**config.mk**
```make
export PLATFORM = asap7
export DESIGN_NAME = mem_arbiter_flat
export DESIGN_NICKNAME = d
export VERILOG_FILES = /design/src/rtl/mem_arbiter_pkg.sv /design/src/rtl/mem_arbiter_if.sv /design/src/rtl/mem_arbiter_burst_ctr.sv /design/src/rtl/mem_arbiter.sv /design/src/flat_wrapper.sv
export SDC_FILE = /design/constraint.sdc
export NUM_CORES = 1
export LEC_CHECK = 0
export BUFFER_PORTS_ARGS = -buffer_cell BUFx2_ASAP7_75t_R
export CAP_MARGIN = 30
export CORE_MARGIN = 0.75
export CORE_UTILIZATION = 38
export CORNER = BC
export DETAILED_ROUTE_END_ITERATION = 6
export PLACE_DENSITY = 0.8
export SLEW_MARGIN = 20
export SYNTH_ARGS = -nofsm -noshare
export SYNTH_HDL_FRONTEND = slang
export SYNTH_SLANG_ARGS = --single-unit
```
**constraint.sdc**
```tcl
# times in ps, capacitances in fF
create_clock -name clock -period 140 [get_ports clock]
set_input_delay 0 -clock clock [delete_from_list [all_inputs] [get_ports clock]]
set_output_delay 0 -clock clock [all_outputs]
set_load 10 [all_outputs]
```
**src/rtl/mem_arbiter_pkg.sv**
```systemverilog
// Shared definitions for the main-memory port arbiter: FSM encoding,
// requester identities and default geometry.
package mem_arbiter_pkg;

  typedef enum logic [1:0] {
    IDLE   = 2'd0,
    BUSY_I = 2'd1,
    BUSY_D = 2'd2
  } arb_state_t;

  typedef enum logic {
    IC = 1'b0,
    DC = 1'b1
  } req_id_t;

  localparam int DEF_LINE_WORDS = 4;
  localparam int DEF_ADDR_W     = 32;
  localparam int DEF_DATA_W     = 32;

endpackage

```
**src/rtl/mem_arbiter_if.sv**
```systemverilog
// Cache-side and memory-side signals of the arbiter; master is the arbiter's
// view, slave is the view of the caches plus memory around it.
interface mem_arbiter_if import mem_arbiter_pkg::*; #(
  parameter int LINE_WORDS = DEF_LINE_WORDS,
  parameter int ADDR_W     = DEF_ADDR_W,
  parameter int DATA_W     = DEF_DATA_W
);
  localparam int BW = $clog2(LINE_WORDS);

  logic              ic_req;
  logic [ADDR_W-1:0] ic_addr;
  logic              ic_gnt;
  logic              ic_rvalid;
  logic              ic_done;
  logic              dc_req;
  logic              dc_we;
  logic [ADDR_W-1:0] dc_addr;
  logic [DATA_W-1:0] dc_wdata;
  logic              dc_gnt;
  logic              dc_rvalid;
  logic              dc_wready;
  logic              dc_done;
  logic [BW-1:0]     beat_idx;
  logic [DATA_W-1:0] rdata;
  logic              mem_req;
  logic              mem_we;
  logic [ADDR_W-1:0] mem_addr;
  logic [DATA_W-1:0] mem_wdata;
  logic              mem_ack;
  logic [DATA_W-1:0] mem_rdata;

  modport master (
    input  ic_req, ic_addr, dc_req, dc_we, dc_addr, dc_wdata, mem_ack, mem_rdata,
    output ic_gnt, ic_rvalid, ic_done, dc_gnt, dc_rvalid, dc_wready, dc_done,
    output beat_idx, rdata, mem_req, mem_we, mem_addr, mem_wdata
  );

  modport slave (
    output ic_req, ic_addr, dc_req, dc_we, dc_addr, dc_wdata, mem_ack, mem_rdata,
    input  ic_gnt, ic_rvalid, ic_done, dc_gnt, dc_rvalid, dc_wready, dc_done,
    input  beat_idx, rdata, mem_req, mem_we, mem_addr, mem_wdata
  );

endinterface

```
**src/rtl/mem_arbiter_burst_ctr.sv**
```systemverilog
// Line base register and beat counter for one burst; load on grant,
// step on each acked beat, flag the last beat of the line.
module mem_burst_ctr #(
  parameter int LINE_WORDS = 4,
  parameter int ADDR_W     = 32
) (
  input  logic                          clock,
  input  logic                          reset,
  input  logic                          load,
  input  logic [ADDR_W-1:0]             load_addr,
  input  logic                          inc,
  output logic [$clog2(LINE_WORDS)-1:0] beat,
  output logic                          last,
  output logic [ADDR_W-1:0]             addr
);
  localparam int BW = $clog2(LINE_WORDS);
  localparam logic [ADDR_W-1:0] OFS_MASK = ADDR_W'(LINE_WORDS * 4 - 1);

  logic [ADDR_W-1:0] base_q;
  logic [BW-1:0]     beat_q;

  always_ff @(posedge clock or posedge reset) begin
    if (reset) begin
      base_q <= '0;
      beat_q <= '0;
    end else if (load) begin
      base_q <= load_addr & ~OFS_MASK;
      beat_q <= '0;
    end else if (inc) begin
      // Wraps to zero on the last beat; the owner leaves BUSY on that ack.
      beat_q <= beat_q + 1'b1;
    end
  end

  assign beat = beat_q;
  assign last = (beat_q == BW'(LINE_WORDS - 1));
  assign addr = base_q | (ADDR_W'(beat_q) << 2);

endmodule

```
**src/rtl/mem_arbiter.sv**
```systemverilog
// Round-robin arbiter granting the single memory port to I-cache fills or
// D-cache fills/write-backs as fixed LINE_WORDS-beat bursts, one turnaround cycle between bursts.
module mem_arbiter import mem_arbiter_pkg::*; #(
  parameter int LINE_WORDS = DEF_LINE_WORDS,
  parameter int ADDR_W     = DEF_ADDR_W,
  parameter int DATA_W     = DEF_DATA_W
) (
  input  logic          clock,
  input  logic          reset,
  mem_arbiter_if.master bus
);
  localparam int BW = $clog2(LINE_WORDS);

  arb_state_t        state_q, state_d;
  req_id_t           last_served_q;
  logic              we_q;
  logic              first_q;
  logic              grant_i, grant_d;
  logic              load;
  logic              beat_inc;
  logic              beat_last;
  logic [BW-1:0]     beat;
  logic [ADDR_W-1:0] line_addr;
  logic [ADDR_W-1:0] beat_addr;

  always_ff @(posedge clock or posedge reset) begin
    if (reset) begin
      state_q       <= IDLE;
      last_served_q <= IC;
      we_q          <= 1'b0;
      first_q       <= 1'b0;
    end else begin
      state_q <= state_d;
      first_q <= load;
      if (grant_i) begin
        last_served_q <= IC;
        we_q          <= 1'b0;
      end else if (grant_d) begin
        last_served_q <= DC;
        we_q          <= bus.dc_we;
      end
    end
  end

  always_comb begin
    state_d       = state_q;
    grant_i       = 1'b0;
    grant_d       = 1'b0;
    bus.mem_req   = 1'b0;
    bus.mem_we    = 1'b0;
    bus.mem_addr  = '0;
    bus.mem_wdata = '0;
    bus.ic_gnt    = 1'b0;
    bus.ic_rvalid = 1'b0;
    bus.ic_done   = 1'b0;
    bus.dc_gnt    = 1'b0;
    bus.dc_rvalid = 1'b0;
    bus.dc_wready = 1'b0;
    bus.dc_done   = 1'b0;
    case (state_q)
      IDLE: begin
        // On a tie the side that was not served last wins.
        if (bus.dc_req && (!bus.ic_req || last_served_q == IC)) begin
          grant_d = 1'b1;
          state_d = BUSY_D;
        end else if (bus.ic_req) begin
          grant_i = 1'b1;
          state_d = BUSY_I;
        end
      end
      BUSY_I: begin
        bus.mem_req   = 1'b1;
        bus.mem_addr  = beat_addr;
        bus.ic_gnt    = first_q;
        bus.ic_rvalid = bus.mem_ack;
        bus.ic_done   = bus.mem_ack & beat_last;
        if (bus.mem_ack && beat_last) state_d = IDLE;
      end
      BUSY_D: begin
        bus.mem_req   = 1'b1;
        bus.mem_we    = we_q;
        bus.mem_addr  = beat_addr;
        bus.mem_wdata = we_q ? bus.dc_wdata : '0;
        bus.dc_gnt    = first_q;
        bus.dc_rvalid = bus.mem_ack & ~we_q;
        bus.dc_wready = bus.mem_ack & we_q;
        bus.dc_done   = bus.mem_ack & beat_last;
        if (bus.mem_ack && beat_last) state_d = IDLE;
      end
      default: state_d = IDLE;
    endcase
  end

  assign load         = grant_i | grant_d;
  assign line_addr    = grant_d ? bus.dc_addr : bus.ic_addr;
  assign beat_inc     = (state_q != IDLE) & bus.mem_ack;
  assign bus.beat_idx = beat;
  assign bus.rdata    = bus.mem_rdata;

  mem_burst_ctr #(
    .LINE_WORDS(LINE_WORDS),
    .ADDR_W    (ADDR_W)
  ) u_burst_ctr (
    .clock    (clock),
    .reset    (reset),
    .load     (load),
    .load_addr(line_addr),
    .inc      (beat_inc),
    .beat     (beat),
    .last     (beat_last),
    .addr     (beat_addr)
  );

endmodule

```
**src/flat_wrapper.sv**
```systemverilog
// flat-port wrapper written by rule: the top's interface ports become plain ports
module mem_arbiter_flat import mem_arbiter_pkg::*;
#(
  parameter int LINE_WORDS = DEF_LINE_WORDS,
  parameter int ADDR_W     = DEF_ADDR_W,
  parameter int DATA_W     = DEF_DATA_W
)
  (clock, reset, bus_ic_req, bus_ic_addr, bus_dc_req, bus_dc_we, bus_dc_addr, bus_dc_wdata, bus_mem_ack, bus_mem_rdata, bus_ic_gnt, bus_ic_rvalid, bus_ic_done, bus_dc_gnt, bus_dc_rvalid, bus_dc_wready, bus_dc_done, bus_beat_idx, bus_rdata, bus_mem_req, bus_mem_we, bus_mem_addr, bus_mem_wdata);
  mem_arbiter_if #(.LINE_WORDS(LINE_WORDS), .ADDR_W(ADDR_W), .DATA_W(DATA_W)) bus_i ();
  input  logic clock;
  input  logic reset;
  input wire logic [$bits(bus_i.ic_req)-1:0] bus_ic_req;
  input wire logic [$bits(bus_i.ic_addr)-1:0] bus_ic_addr;
  input wire logic [$bits(bus_i.dc_req)-1:0] bus_dc_req;
  input wire logic [$bits(bus_i.dc_we)-1:0] bus_dc_we;
  input wire logic [$bits(bus_i.dc_addr)-1:0] bus_dc_addr;
  input wire logic [$bits(bus_i.dc_wdata)-1:0] bus_dc_wdata;
  input wire logic [$bits(bus_i.mem_ack)-1:0] bus_mem_ack;
  input wire logic [$bits(bus_i.mem_rdata)-1:0] bus_mem_rdata;
  output wire logic [$bits(bus_i.ic_gnt)-1:0] bus_ic_gnt;
  output wire logic [$bits(bus_i.ic_rvalid)-1:0] bus_ic_rvalid;
  output wire logic [$bits(bus_i.ic_done)-1:0] bus_ic_done;
  output wire logic [$bits(bus_i.dc_gnt)-1:0] bus_dc_gnt;
  output wire logic [$bits(bus_i.dc_rvalid)-1:0] bus_dc_rvalid;
  output wire logic [$bits(bus_i.dc_wready)-1:0] bus_dc_wready;
  output wire logic [$bits(bus_i.dc_done)-1:0] bus_dc_done;
  output wire logic [$bits(bus_i.beat_idx)-1:0] bus_beat_idx;
  output wire logic [$bits(bus_i.rdata)-1:0] bus_rdata;
  output wire logic [$bits(bus_i.mem_req)-1:0] bus_mem_req;
  output wire logic [$bits(bus_i.mem_we)-1:0] bus_mem_we;
  output wire logic [$bits(bus_i.mem_addr)-1:0] bus_mem_addr;
  output wire logic [$bits(bus_i.mem_wdata)-1:0] bus_mem_wdata;
  assign bus_i.ic_req = bus_ic_req;
  assign bus_i.ic_addr = bus_ic_addr;
  assign bus_i.dc_req = bus_dc_req;
  assign bus_i.dc_we = bus_dc_we;
  assign bus_i.dc_addr = bus_dc_addr;
  assign bus_i.dc_wdata = bus_dc_wdata;
  assign bus_i.mem_ack = bus_mem_ack;
  assign bus_i.mem_rdata = bus_mem_rdata;
  assign bus_ic_gnt = bus_i.ic_gnt;
  assign bus_ic_rvalid = bus_i.ic_rvalid;
  assign bus_ic_done = bus_i.ic_done;
  assign bus_dc_gnt = bus_i.dc_gnt;
  assign bus_dc_rvalid = bus_i.dc_rvalid;
  assign bus_dc_wready = bus_i.dc_wready;
  assign bus_dc_done = bus_i.dc_done;
  assign bus_beat_idx = bus_i.beat_idx;
  assign bus_rdata = bus_i.rdata;
  assign bus_mem_req = bus_i.mem_req;
  assign bus_mem_we = bus_i.mem_we;
  assign bus_mem_addr = bus_i.mem_addr;
  assign bus_mem_wdata = bus_i.mem_wdata;
  mem_arbiter #(.LINE_WORDS(LINE_WORDS), .ADDR_W(ADDR_W), .DATA_W(DATA_W)) u_core (.clock(clock), .reset(reset), .bus(bus_i));
endmodule
```
---- Word level (Yosys, flattened, before mapping) ----
Index checks and enable logic that the tools add are counted.
W data, S select, Z words.
operators by class
  add/sub/neg operators ................... 1
  multipliers ............................. 0
  divide/modulo/power cells ............... 0
  $lt $le $gt $ge ......................... 0
  eq/ne operators ......................... 5
  shifts and indexed selects .............. 0
  mux-type cells .......................... 28
  bitwise gates (word level) .............. 8
  reduce and logical (&&, ||, !) cells .... 10
operators by type and width
  operator               count
  $mux W32               4
  $or A32 B4 Y32         1
  $mux W1                18
  $mux W2                5
  $reduce_bool A2 Y1     3
  $and A1 B1 Y1          4
  $eq A2 B2 Y1 const B   2
  $pmux W2 S2            1
  $ne A3 B2 Y1 const B   1
  $add A2 B1 Y2 const B  1
  $eq A2 B1 Y1 const B   1
  $logic_and A1 B1 Y1    2
  $logic_not A2 Y1       1
  $ne A2 B1 Y1 const B   1
  $not A1 Y1             2
  $reduce_and A2 Y1      1
  $reduce_or A2 Y1       1
  $logic_not A1 Y1       1
  $logic_or A1 B1 Y1     1
  $or A1 B1 Y1           1
word-level totals
  register bits ........................... 35
  latch bits .............................. 0
  RAM bits ................................ 0
  ROM bits ................................ 0
  word-level logic and storage cells ...... 58
  memories ................................ 0

---- Logic depth before layout (Yosys ltp) ----
Gate-level depths: netlist of the first run.
  word-level depth ........................ 7
  mapped depth ............................ 7

---- Hierarchy ----
Synthesis of the first run repeated with hierarchy kept, for this count alone.
unflattened totals
  cell total of the unflattened synthesis .. 373
  area total of the unflattened synthesis .. 40.897 µm²
by module, submodules not included
  module         instances  cells an instance  area an instance (µm²)  sequential area each (µm²)
  mem_burst_ctr  1          164                21.199                  11.372
  mem_arbiter    1          209                19.698                  1.895

---- Worst setup path after synthesis of the first run ----
Ideal clock, no wire load.
  path kind ............................... register -> output
  start point ............................. register u_core.state_q[0]
  end point ............................... output bus_mem_wdata[22]
  arrival ................................. 162.7 ps
  data required time ...................... 140.0 ps
  slack ................................... -22.7 ps
  cell stages (with the launch flop) ...... 6
  path buffers ............................ 1
  cell sequence ........................... DFFASRHQNx1 -> INVx1 -> OR2x4 -> NOR2x1 -> BUFx3 -> AND2x2
on the way
  word-level cells in the longest chain between the ends .. 2
ends and longest elaborated chain
  what                      RTL line            source
  start: declaration        mem_arbiter.sv:14   arb_state_t state_q, state_d;
  start signal: assignment  mem_arbiter.sv:33   state_q <= state_d;
  $eq A2 B2 Y1              mem_arbiter.sv:60   case (state_q)
  $mux W32                  mem_arbiter.sv:60
  end: declaration          flat_wrapper.sv:32  output wire logic [$bits(bus_i.mem_wdata)-1:0] bus_mem_wdata;
No other way between the ends.

---- Worst setup path in the final report of the first run ----
  start point ............................. register u_core.state_q[1]
  end point ............................... output bus_mem_addr[21]
on the way
  word-level cells in the longest chain between the ends .. 3
  elaborated cells between the ends (all ways) .. 4
  classes of those cells .................. eq/ne: 2; mux: 1; reduce/logical: 1
ends and longest elaborated chain
  what                                          RTL line            source
  $eq A2 B1 Y1 or $eq A2 B2 Y1 (tied branches)  mem_arbiter.sv:60
  $reduce_or A2 Y1 (no source line) (*)         -
  $mux W32 (*)                                  mem_arbiter.sv:60
  end: declaration                              flat_wrapper.sv:31  output wire logic [$bits(bus_i.mem_addr)-1:0] bus_mem_addr;
Every way passes the cells marked *; elsewhere a longest branch is shown, timed or not.

==> results.toml, run 1 <==
[outcome]
status = "finished, violations left"
violations = "negative setup slack"

[die]
design.core.area_um2 = 96.6
die_h_um = 11.5
initial_core_util_pct = 39.2
io_pins = 241
fp.dieArea_um2 = 132
die_w_um = 11.5
std_cell_rows = 36

[cts]
tritoncts = "built"
clk_path_buf_depth = 2
insertion_delay_ps = 38
cts.clk_slew.worst_paths_ps = 24
cts_sinks = 35
clk_root_buffer_cell = "BUFx2"
htree_num_levels = 2
cts_buffers = 5

[placed_design]
hpwl_um = 747
io_buffer_count = 166
routabilityCongestion = 0.552
placedCellCount = 530
place_area_um2 = 55.0

[critical_path]
critical_path.max_fanout = 8
arrival_ps = 201
required_ps = 140
critPathTopFamily = "buffers and inverters"
r2r_cells = 8
crit_slowest_cell = "DFFASRHQNx1"
path_cells = "BUFx3, OR2x6, AND2x4, BUFx12f, NOR2x2, BUFx6f"
worstSetupEndpointType = "primary output"
reg2reg_from = "u_core.state_q[1]"
timing.setup.critical_path_class = "reg2out"
ff2ff_setup_slack_ps = -33
crit_path_max_incr_delay_ps = 46
worst-path-stages = 6
startpoint = "u_core.state_q[1]"
critPathLaunchType = "flip-flop"
timing.critical_path.buf_inv = 3

[hold_path]
min_from = "bus_mem_rdata[15]"
hp-class = "in2out"
whs_path_depth = 0

[synthesis]
synth-async-reset-ratio_pct = 100
ys_seq_area_share_pct = 35.1
ys_types = 27
yosysTopAreaCell = "DFFASRHQNx1"
synth.most_common_cell = "AND2x2"
ys_top_cells_by_count = "AND2x2 (52), BUFx2 (38), DFFASRHQNx1 (35), NOR2x1 (35), OAI21x1 (25)"
synthFlopType = "DFFASRHQNx1"
synth_area_leaders = "DFFASRHQNx1 (35%), AND2x2 (12%), OAI22x1 (9.2%)"
synth_top_area_share_pct = 35.1
yosysWarnings = 1
synth_seq_cells = 35
syn_inst = 281
syn_area_um2 = 37.8
syn_area_per_cell_um2 = 0.135

[timing]
whs_ps = 0.200
setup_viol = 106
finalSetupTns_ps = -4801
hold_violations = 0
rsz0062_at_grt = "true"
timing.final.crit_period_ps = 201
final.setup_skew_ps = 2.91
slew_viol_final = 0
final.period_utilization_pct = 143
worst_slack_ps = -60.5
max_freq_ghz = 4.99
max_slew_margin_pct = 73.1
worstMarginPinSlew_ps = 86.1

[grt]
grt_pass1_wl_um = 2040
grt_pass1_vias = 4034
grt_max_degree = 36
grt-ovfl-total = 0
grt_util_all_layers_pct = 12.1

[layout]
area_growth_syn_to_layout_pct = 115
antenna_cells = 0
drive_above_1_share_pct = 76.2
fin_cells = 718
final_core_util_pct = 84.1
final_area_um2 = 81.2
nNetsFinal = 779

[power_and_ir_drop]
switching_share_pct = 48.1
switchingPower_mw = 2.45
peakVddDrop_mv = 23.7
power_frac_comb_pct = 77.4
powerDensity_nw_per_um2 = 62600
clockPowerShare_pct = 5.3
leakagePower_nw = 60.4
seq_power_share_pct = 17.4
internal_power_mw = 2.64

[drt]
via_per_inst = 5.81
drtIter0Drc = 31
ant_nets = 0
first_pass_iters = 3
vias = 4174
drt_wl_total_um = 1490
route.detailed.drc = 0
wl_per_cell_um = 2.07

[run]
cap_violations = 0
==> worst reg2reg max path, stage by stage (launching register included) <==
cell	delay [ps]
DFFASRHQNx1	46
BUFx3	15
AND2x4	15
OAI21x1	14
INVx3	19
BUFx6f	21
AND2x4	15
OAI22x1	10
OAI21x1	8
==> timing repair <==
action	CTS	global route
gates resized for setup	268	48
hold buffers	113	35
gates cloned	5	5
hold endpoints to repair	65	29
setup buffers	11	14
setup endpoints to repair	106	107
pin swaps	24	32
==> through the flow <==
| step | setup slack (ps) | power, mW |
|---|---|---|
| after floorplan | -19.2 | 3.28 |
| after global placement | -23.0 | 3.62 |
| after detailed placement | -25.3 | 3.64 |
| final | -60.5 | 5.09 |
| after global routing | -66.1 | 5.21 |
| after CTS | -56.2 | 4.71 |
==> state kept, by name (all words and copies together), names as in the netlist <==
signal	count
u_core.u_burst_ctr.base_q	28
u_core.state_q	2
u_core.u_burst_ctr.beat	2
u_core.first_q	1
u_core.last_served_q	1
u_core.we_q	1
==> cells by family after synthesis <==
family          count (synthesis)  synth area share (%)
compound gates                 66                  22.2
buf+inv                        72                  16.5
flops                          35                  35.1
other cells                     2                 0.231
simple gates                  106                  26.0
==> cells in the final DEF (no fill, tap or decap) <==
cell type	n
BUFx6f	67
INVx1	13
BUFx2	247
NAND2x2	1
OR3x1	1
BUFx8	1
OR2x6	1
TIELOx1	2
AOI21x1	4
NAND2x1	1
BUFx3	27
AO21x1	4
AND3x1	2
OR3x4	1
BUFx12f	32
OA21x2	1
NOR3x1	1
AND2x4	59
OR2x2	4
NOR2x1	3
OAI21x1	25
INVx4	2
NOR2x2	32
BUFx4f	9
OAI22x1	24
TIEHIx1	35
OA211x2	3
AO22x2	1
DFFASRHQNx1	35
AOI22x1	4
BUFx12	1
INVx3	3
==> layout make-up <==
class	instances	area (um^2)
Timing Repair Buffer	377	39.2
Multi-Input combinational cell	172	23.3
Fill cell	347	15.4
Sequential cell	35	13.3
Tap cell	72	2.10
Tie cell	37	1.62
Inverter	17	0.889
Clock buffer	7	0.773
Clock inverter	1	0.0729
==> final timing paths <==
check	endpoint
max	bus_mem_addr[21]
min	bus_rdata[15]
max reg2reg	u_core.u_burst_ctr.base_q[5]
min reg2reg	u_core.u_burst_ctr.base_q[19]
max in group asynchronous	u_core.state_q[0]
min in group asynchronous	u_core.u_burst_ctr.base_q[23]
==> layer usage <==
layer | vias to the layer above | wire [um] | track usage (%)
M5 | 8 | 70 | 3.71
M3 | 310 | 799 | 27.8
M7 | - | 0 | 0
M2 | 2158 | 468 | 22.0
M6 | 0 | 1 | 0.192
M1 | 1562 | - | -
M4 | 136 | 145 | 4.57
==> power groups by stage <==
stage / clock (mW) / sequential, mW / combinational [mW]
6_report: 0.268 / 0.883 / 3.93
5_1_grt: 0.280 / 0.895 / 4.03
4_1_cts: 0.270 / 0.863 / 3.58
3_5_place_dp: 0 / 0.862 / 2.77
3_3_place_gp: 0 / 0.863 / 2.75
2_1_floorplan: 0 / 0.855 / 2.42
(Power assumes the default switching activity.)
==> inputs of run 2 (changes only) <==
--- a/config.mk
+++ b/config.mk
@@ -7,11 +7,13 @@
 export LEC_CHECK = 0
 export BUFFER_PORTS_ARGS = -buffer_cell BUFx2_ASAP7_75t_R
 export CAP_MARGIN = 30
+export CELL_PAD_IN_SITES_DETAIL_PLACEMENT = 0
+export CELL_PAD_IN_SITES_GLOBAL_PLACEMENT = 1
 export CORE_MARGIN = 0.75
-export CORE_UTILIZATION = 38
+export CORE_UTILIZATION = 26
 export CORNER = BC
 export DETAILED_ROUTE_END_ITERATION = 6
-export PLACE_DENSITY = 0.8
+export PLACE_DENSITY_LB_ADDON = 0.1
 export SLEW_MARGIN = 20
 export SYNTH_ARGS = -nofsm -noshare
 export SYNTH_HDL_FRONTEND = slang
==> results.toml, run 2 (synthesized netlist as in run 1, its figures left out) <==
[die]
std_cell_rows = 44
initial_core_util_pct = 26.4
design.core.area_um2 = 143
die_h_um = 13.6
die_w_um = 13.6
io_pins = 241
fp.dieArea_um2 = 184

[layout]
final_area_um2 = 80.9
nNetsFinal = 778
final_common_cell = "BUFx2"
antenna_cells = 0
multi_input_area_um2 = 22.6
final.fill_count = 748
area_growth_syn_to_layout_pct = 114
drive_above_1_share_pct = 74.3
register_area_um2 = 13.3
layout.cells.most_common_list = "BUFx2 (240), BUFx6f (65), AND2x4 (58)"
largest_reg_flops = 28
fin_cells = 733
final_core_util_pct = 56.5
largest_register = "u_core.u_burst_ctr.base_q"

[placed_design]
placedCellCount = 550
routabilityCongestion = 0.530
place_area_um2 = 55.6
io_buffer_count = 166
hpwl_um = 835

[timing]
timing.final.crit_period_ps = 200
max_slew_margin_pct = 72.1
max_freq_ghz = 5.01
slew_viol_final = 0
whs_ps = 0.205
worstMarginPinSlew_ps = 89.3
final.period_utilization_pct = 143
final.setup_skew_ps = 2.64
worst_slack_ps = -59.7
hold_violations = 0
rsz0062_at_grt = "true"
setup_viol = 107

[drt]
route.detailed.drc = 0
vias = 3947
wl_m3_um = 613
ant_nets = 0
first_pass_iters = 3
drtIter0Drc = 40
wl_m4_um = 106
via_per_inst = 5.38
top_layer = "M6"
wl_per_cell_um = 1.63
wl_m2_um = 414
drt_wl_total_um = 1200

[grt]
grt_util_all_layers_pct = 7.85
grt_max_degree = 36
grt_pass1_wl_um = 1850
grt_pass1_vias = 4118
grt-ovfl-total = 0

[cts]
clk_path_buf_depth = 2
tritoncts = "built"
clk_root_buffer_cell = "BUFx4"
cts.clk_slew.worst_paths_ps = 19
cts_sinks = 35
htree_num_levels = 2
insertion_delay_ps = 42
cts_buffers = 5

[critical_path]
required_ps = 140
ff2ff_setup_slack_ps = -44
crit_slowest_cell = "DFFASRHQNx1"
path_cells = "INVx1, BUFx3, NAND2x2, AND2x6, BUFx12f, NOR2x1, BUFx6f"
worstSetupEndpointType = "primary output"
critical_path.max_fanout = 8
timing.setup.critical_path_class = "reg2out"
reg2reg_from = "u_core.state_q[1]"
critPathLaunchType = "flip-flop"
arrival_ps = 200
r2r_cells = 6
timing.rr.end = "u_core.u_burst_ctr.base_q[8]"
crit_path_max_incr_delay_ps = 44
critPathTopFamily = "buffers and inverters"
timing.critical_path.buf_inv = 4

[power_and_ir_drop]
peakVddDrop_mv = 12.3
internal_power_mw = 2.62
seq_power_share_pct = 17.3
switchingPower_mw = 2.33
clockPowerShare_pct = 5.5
leakagePower_nw = 60.2
power_frac_comb_pct = 77.2
switching_share_pct = 47.1
powerDensity_nw_per_um2 = 61300

[hold_path]
min_to = "bus_rdata[28]"
hp-class = "in2out"
min_from = "bus_mem_rdata[28]"
whs_path_depth = 0

[run]
cap_violations = 0

[outcome]
status = "finished, violations left"
violations = "negative setup slack"
-- run 2: layout make-up --
| cell class | instances | area share, % |
|---|---|---|
| multi-input cells | 172 | 27.9 |
| tie cells | 37 | 2.00 |
| clock inverters | 2 | 0.216 |
| well taps | 88 | 3.17 |
| repair buffers | 376 | 48.3 |
| inverters | 17 | 1.10 |
| flip-flops and latches | 35 | 16.4 |
| clock buffers | 6 | 0.847 |
-- run 2: per-layer routing --
layer | vias up | GRT usage, %
M1 | 1560 | -
M5 | 22 | 2.31
M7 | - | 0
M4 | 120 | 3.07
M2 | 2023 | 15.7
M3 | 222 | 16.7
M6 | 0 | 0.437
-- run 2: worst max path at each step --
stage | cells after the start | endpoint | startpoint | slack, ps
global placement | 7 | u_core.u_burst_ctr.base_q[10] | u_core.state_q[1] | -23
detailed placement | 7 | u_core.u_burst_ctr.base_q[10] | u_core.state_q[1] | -24
global route | 7 | bus_mem_addr[21] | u_core.state_q[0] | -68
floorplan | 7 | u_core.u_burst_ctr.base_q[22] | u_core.state_q[1] | -19
finish | 7 | bus_mem_addr[24] | u_core.state_q[0] | -60
CTS | 7 | bus_mem_addr[24] | u_core.state_q[0] | -59
-- run 2: per-stage QoR --
step / TNS (ps) / total power, mW / setup slack, ps
floorplan: -914 / 3.28 / -19.2
global placement: -1649 / 3.66 / -23.2
detailed placement: -1695 / 3.66 / -23.7
CTS: -4931 / 4.86 / -59.1
global route: -5731 / 5.10 / -68.2
finish: -4890 / 4.95 / -59.7
-- run 2: power by group through the flow --
stage	Clock (mW)	Combinational [mW]	Sequential [mW]
final	0.273	3.83	0.855
after floorplan	0	2.42	0.855
after global placement	0	2.79	0.867
after detailed placement	0	2.79	0.868
after CTS	0.278	3.72	0.856
after global routing	0.292	3.94	0.868
-- run 2: worst reg2reg max path, stage by stage (launching register included) --
cell	delay, ps
DFFASRHQNx1	50
BUFx3	19
AND2x4	16
OA211x2	40
BUFx3	22
OR2x2	17
AOI22x1	10
-- run 2: repair_timing --
item                                    in CTS  in global routing
pin swaps                                   30                 21
cloned                                       6                  0
setup buffers                               20                  7
endpoints found under the setup margin     107                107
hold buffers                               117                 29
endpoints found under the hold margin       65                 29
gates resized for setup                    287                 24
==> inputs of run 3 (changes only) <==
==> constraint.sdc (replaced) <==
# times in ps, capacitances in fF
create_clock -name clock -period 167 [get_ports clock]
set_input_delay 0 -clock clock [delete_from_list [all_inputs] [get_ports clock]]
set_output_delay 0 -clock clock [all_outputs]
set_load 10 [all_outputs]
==> results.toml, run 3 (synthesized netlist as in run 1, its figures left out) <==
[layout]
layout.cells.most_common_list = "BUFx2 (247), AND2x4 (58), BUFx6f (56)"
nNetsFinal = 775
largest_reg_flops = 28
final_common_cell = "BUFx2"
antenna_cells = 0
largest_register = "u_core.u_burst_ctr.base_q"
drive_above_1_share_pct = 75.4
area_growth_syn_to_layout_pct = 113
final_area_um2 = 80.8

[cts]
tritoncts = "built"
cts.clk_slew.worst_paths_ps = 16
cts_sinks = 35
insertion_delay_ps = 41
htree_num_levels = 2
clk_root_buffer_cell = "BUFx4"
cts_buffers = 5
clk_path_buf_depth = 2

[hold_path]
min_from = "bus_mem_rdata[19]"
min_to = "bus_rdata[19]"
hp-class = "in2out"
whs_path_depth = 0

[drt]
first_pass_iters = 3
drt_wl_total_um = 1220
via_per_inst = 5.45
route.detailed.drc = 0
ant_nets = 0
drtIter0Drc = 29
vias = 3982
wl_per_cell_um = 1.67

[timing]
final.setup_skew_ps = 2.16
worstMarginPinSlew_ps = 90.2
worst_slack_ps = -33.8
final.period_utilization_pct = 120
hold_violations = 0
slew_viol_final = 0
max_freq_ghz = 4.98
rsz0062_at_grt = "true"
setup_viol = 78
timing.final.crit_period_ps = 201
max_slew_margin_pct = 71.8
finalSetupTns_ps = -2026

[power_and_ir_drop]
seq_power_share_pct = 17.7
switchingPower_mw = 1.98
internal_power_mw = 2.19
clockPowerShare_pct = 5.6
switching_share_pct = 47.5
leakagePower_nw = 59.8
powerDensity_nw_per_um2 = 51700
power_frac_comb_pct = 76.8
peakVddDrop_mv = 9.10

[grt]
grt_util_all_layers_pct = 7.50
grt_pass1_wl_um = 1770
grt-ovfl-total = 0
grt_pass1_vias = 3892
grt_max_degree = 36

[outcome]
violations = "negative setup slack"
status = "finished, violations left"

[critical_path]
worstSetupEndpointType = "primary output"
arrival_ps = 201
required_ps = 167
path_cells = "BUFx3, OR2x6, AND2x6, BUFx12f, NOR2x2, BUFx6f"
crit_path_max_incr_delay_ps = 46
timing.setup.critical_path_class = "reg2out"
crit_slowest_cell = "DFFASRHQNx1"
timing.rr.end = "u_core.u_burst_ctr.base_q[18]"
timing.critical_path.buf_inv = 3
reg2reg_from = "u_core.state_q[0]"
critical_path.max_fanout = 7
r2r_cells = 8
ff2ff_setup_slack_ps = -1
critPathLaunchType = "flip-flop"
critPathTopFamily = "buffers and inverters"

[die]
initial_core_util_pct = 26.4
die_w_um = 13.6
die_h_um = 13.6
std_cell_rows = 44
io_pins = 241
design.core.area_um2 = 143
fp.dieArea_um2 = 184

[placed_design]
pre_cts_slack_ps = -2.06
routabilityCongestion = 0.527
place_area_um2 = 51.5
hpwl_um = 759
io_buffer_count = 166

[run]
cap_violations = 0
## run 3: cell type report
type	count	area (um^2)
Tap cell	88	2.57
Tie cell	37	1.62
Fill cell	732	62.3
Clock buffer	8	0.889
Sequential cell	35	13.3
Multi-Input combinational cell	173	23.2
Inverter	17	0.816
Timing Repair Buffer	372	38.4
## run 3: how the worst max path moves through the flow
| stage | startpoint | endpoint | slack (ps) | cells past startpoint |
|---|---|---|---|---|
| final | u_core.state_q[1] | bus_mem_addr[24] | -34 | 6 |
| after detailed placement | u_core.state_q[1] | bus_mem_addr[17] | -2 | 6 |
| after global placement | u_core.state_q[1] | bus_mem_addr[24] | -0.5 | 6 |
| after global routing | u_core.state_q[1] | bus_mem_addr[29] | -40 | 6 |
| after CTS | u_core.state_q[1] | bus_mem_addr[24] | -34 | 6 |
| after floorplan | u_core.state_q[0] | bus_mem_wdata[22] | 4 | 5 |
## run 3: worst register-to-register path: stages, from the launching register on
cell and delay, ps:
DFFASRHQNx1 44, BUFx3 15, AND2x4 15, OAI21x1 13
INVx3 16, BUFx6f 20, AND2x4 16, OAI22x1 9
OAI21x1 7
## run 3: repair_timing
item / 4_1_cts / 5_1_grt
hold buffers: 113 / 33
setup buffers: 6 / 17
endpoints found under the setup margin: 71 / 94
endpoints found under the hold margin: 65 / 27
pin swaps: 37 / 25
gates cloned: 8 / 4
resized for setup: 307 / 49
## run 3: per-stage QoR
step | std cells | hold slack [ps] | util, % | power (mW)
final | 730 | 0.202 | 56.5 | 4.18
after global routing | 730 | 0.228 | 56.5 | 4.31
after CTS | 676 | -14.6 | 50.8 | 3.93
after detailed placement | 541 | 0.205 | 36.0 | 2.83
after global placement | 541 | 0.205 | 36.0 | 2.83
after floorplan | 316 | 2.51 | - | 2.49
## run 3: per-layer routing
| layer | global-route usage, % | vias up | share of wire (%) | wire (um) |
|---|---|---|---|---|
| M4 | 2.87 | 113 | 9.7 | 118 |
| M2 | 15.2 | 2058 | 35 | 426 |
| M6 | 0.255 | 0 | 0.082 | 1 |
| M5 | 2.43 | 14 | 4.7 | 57 |
| M7 | 0 | - | 0 | 0 |
| M1 | - | 1557 | - | - |
| M3 | 15.7 | 240 | 50 | 613 |
## run 3: power by group through the flow
stage / sequential [mW] / combinational (mW) / clock (mW)
CTS: 0.737 / 2.95 / 0.239
global placement: 0.708 / 2.12 / 0
global route: 0.750 / 3.31 / 0.247
finish: 0.738 / 3.21 / 0.233
floorplan: 0.689 / 1.80 / 0
detailed placement: 0.705 / 2.13 / 0
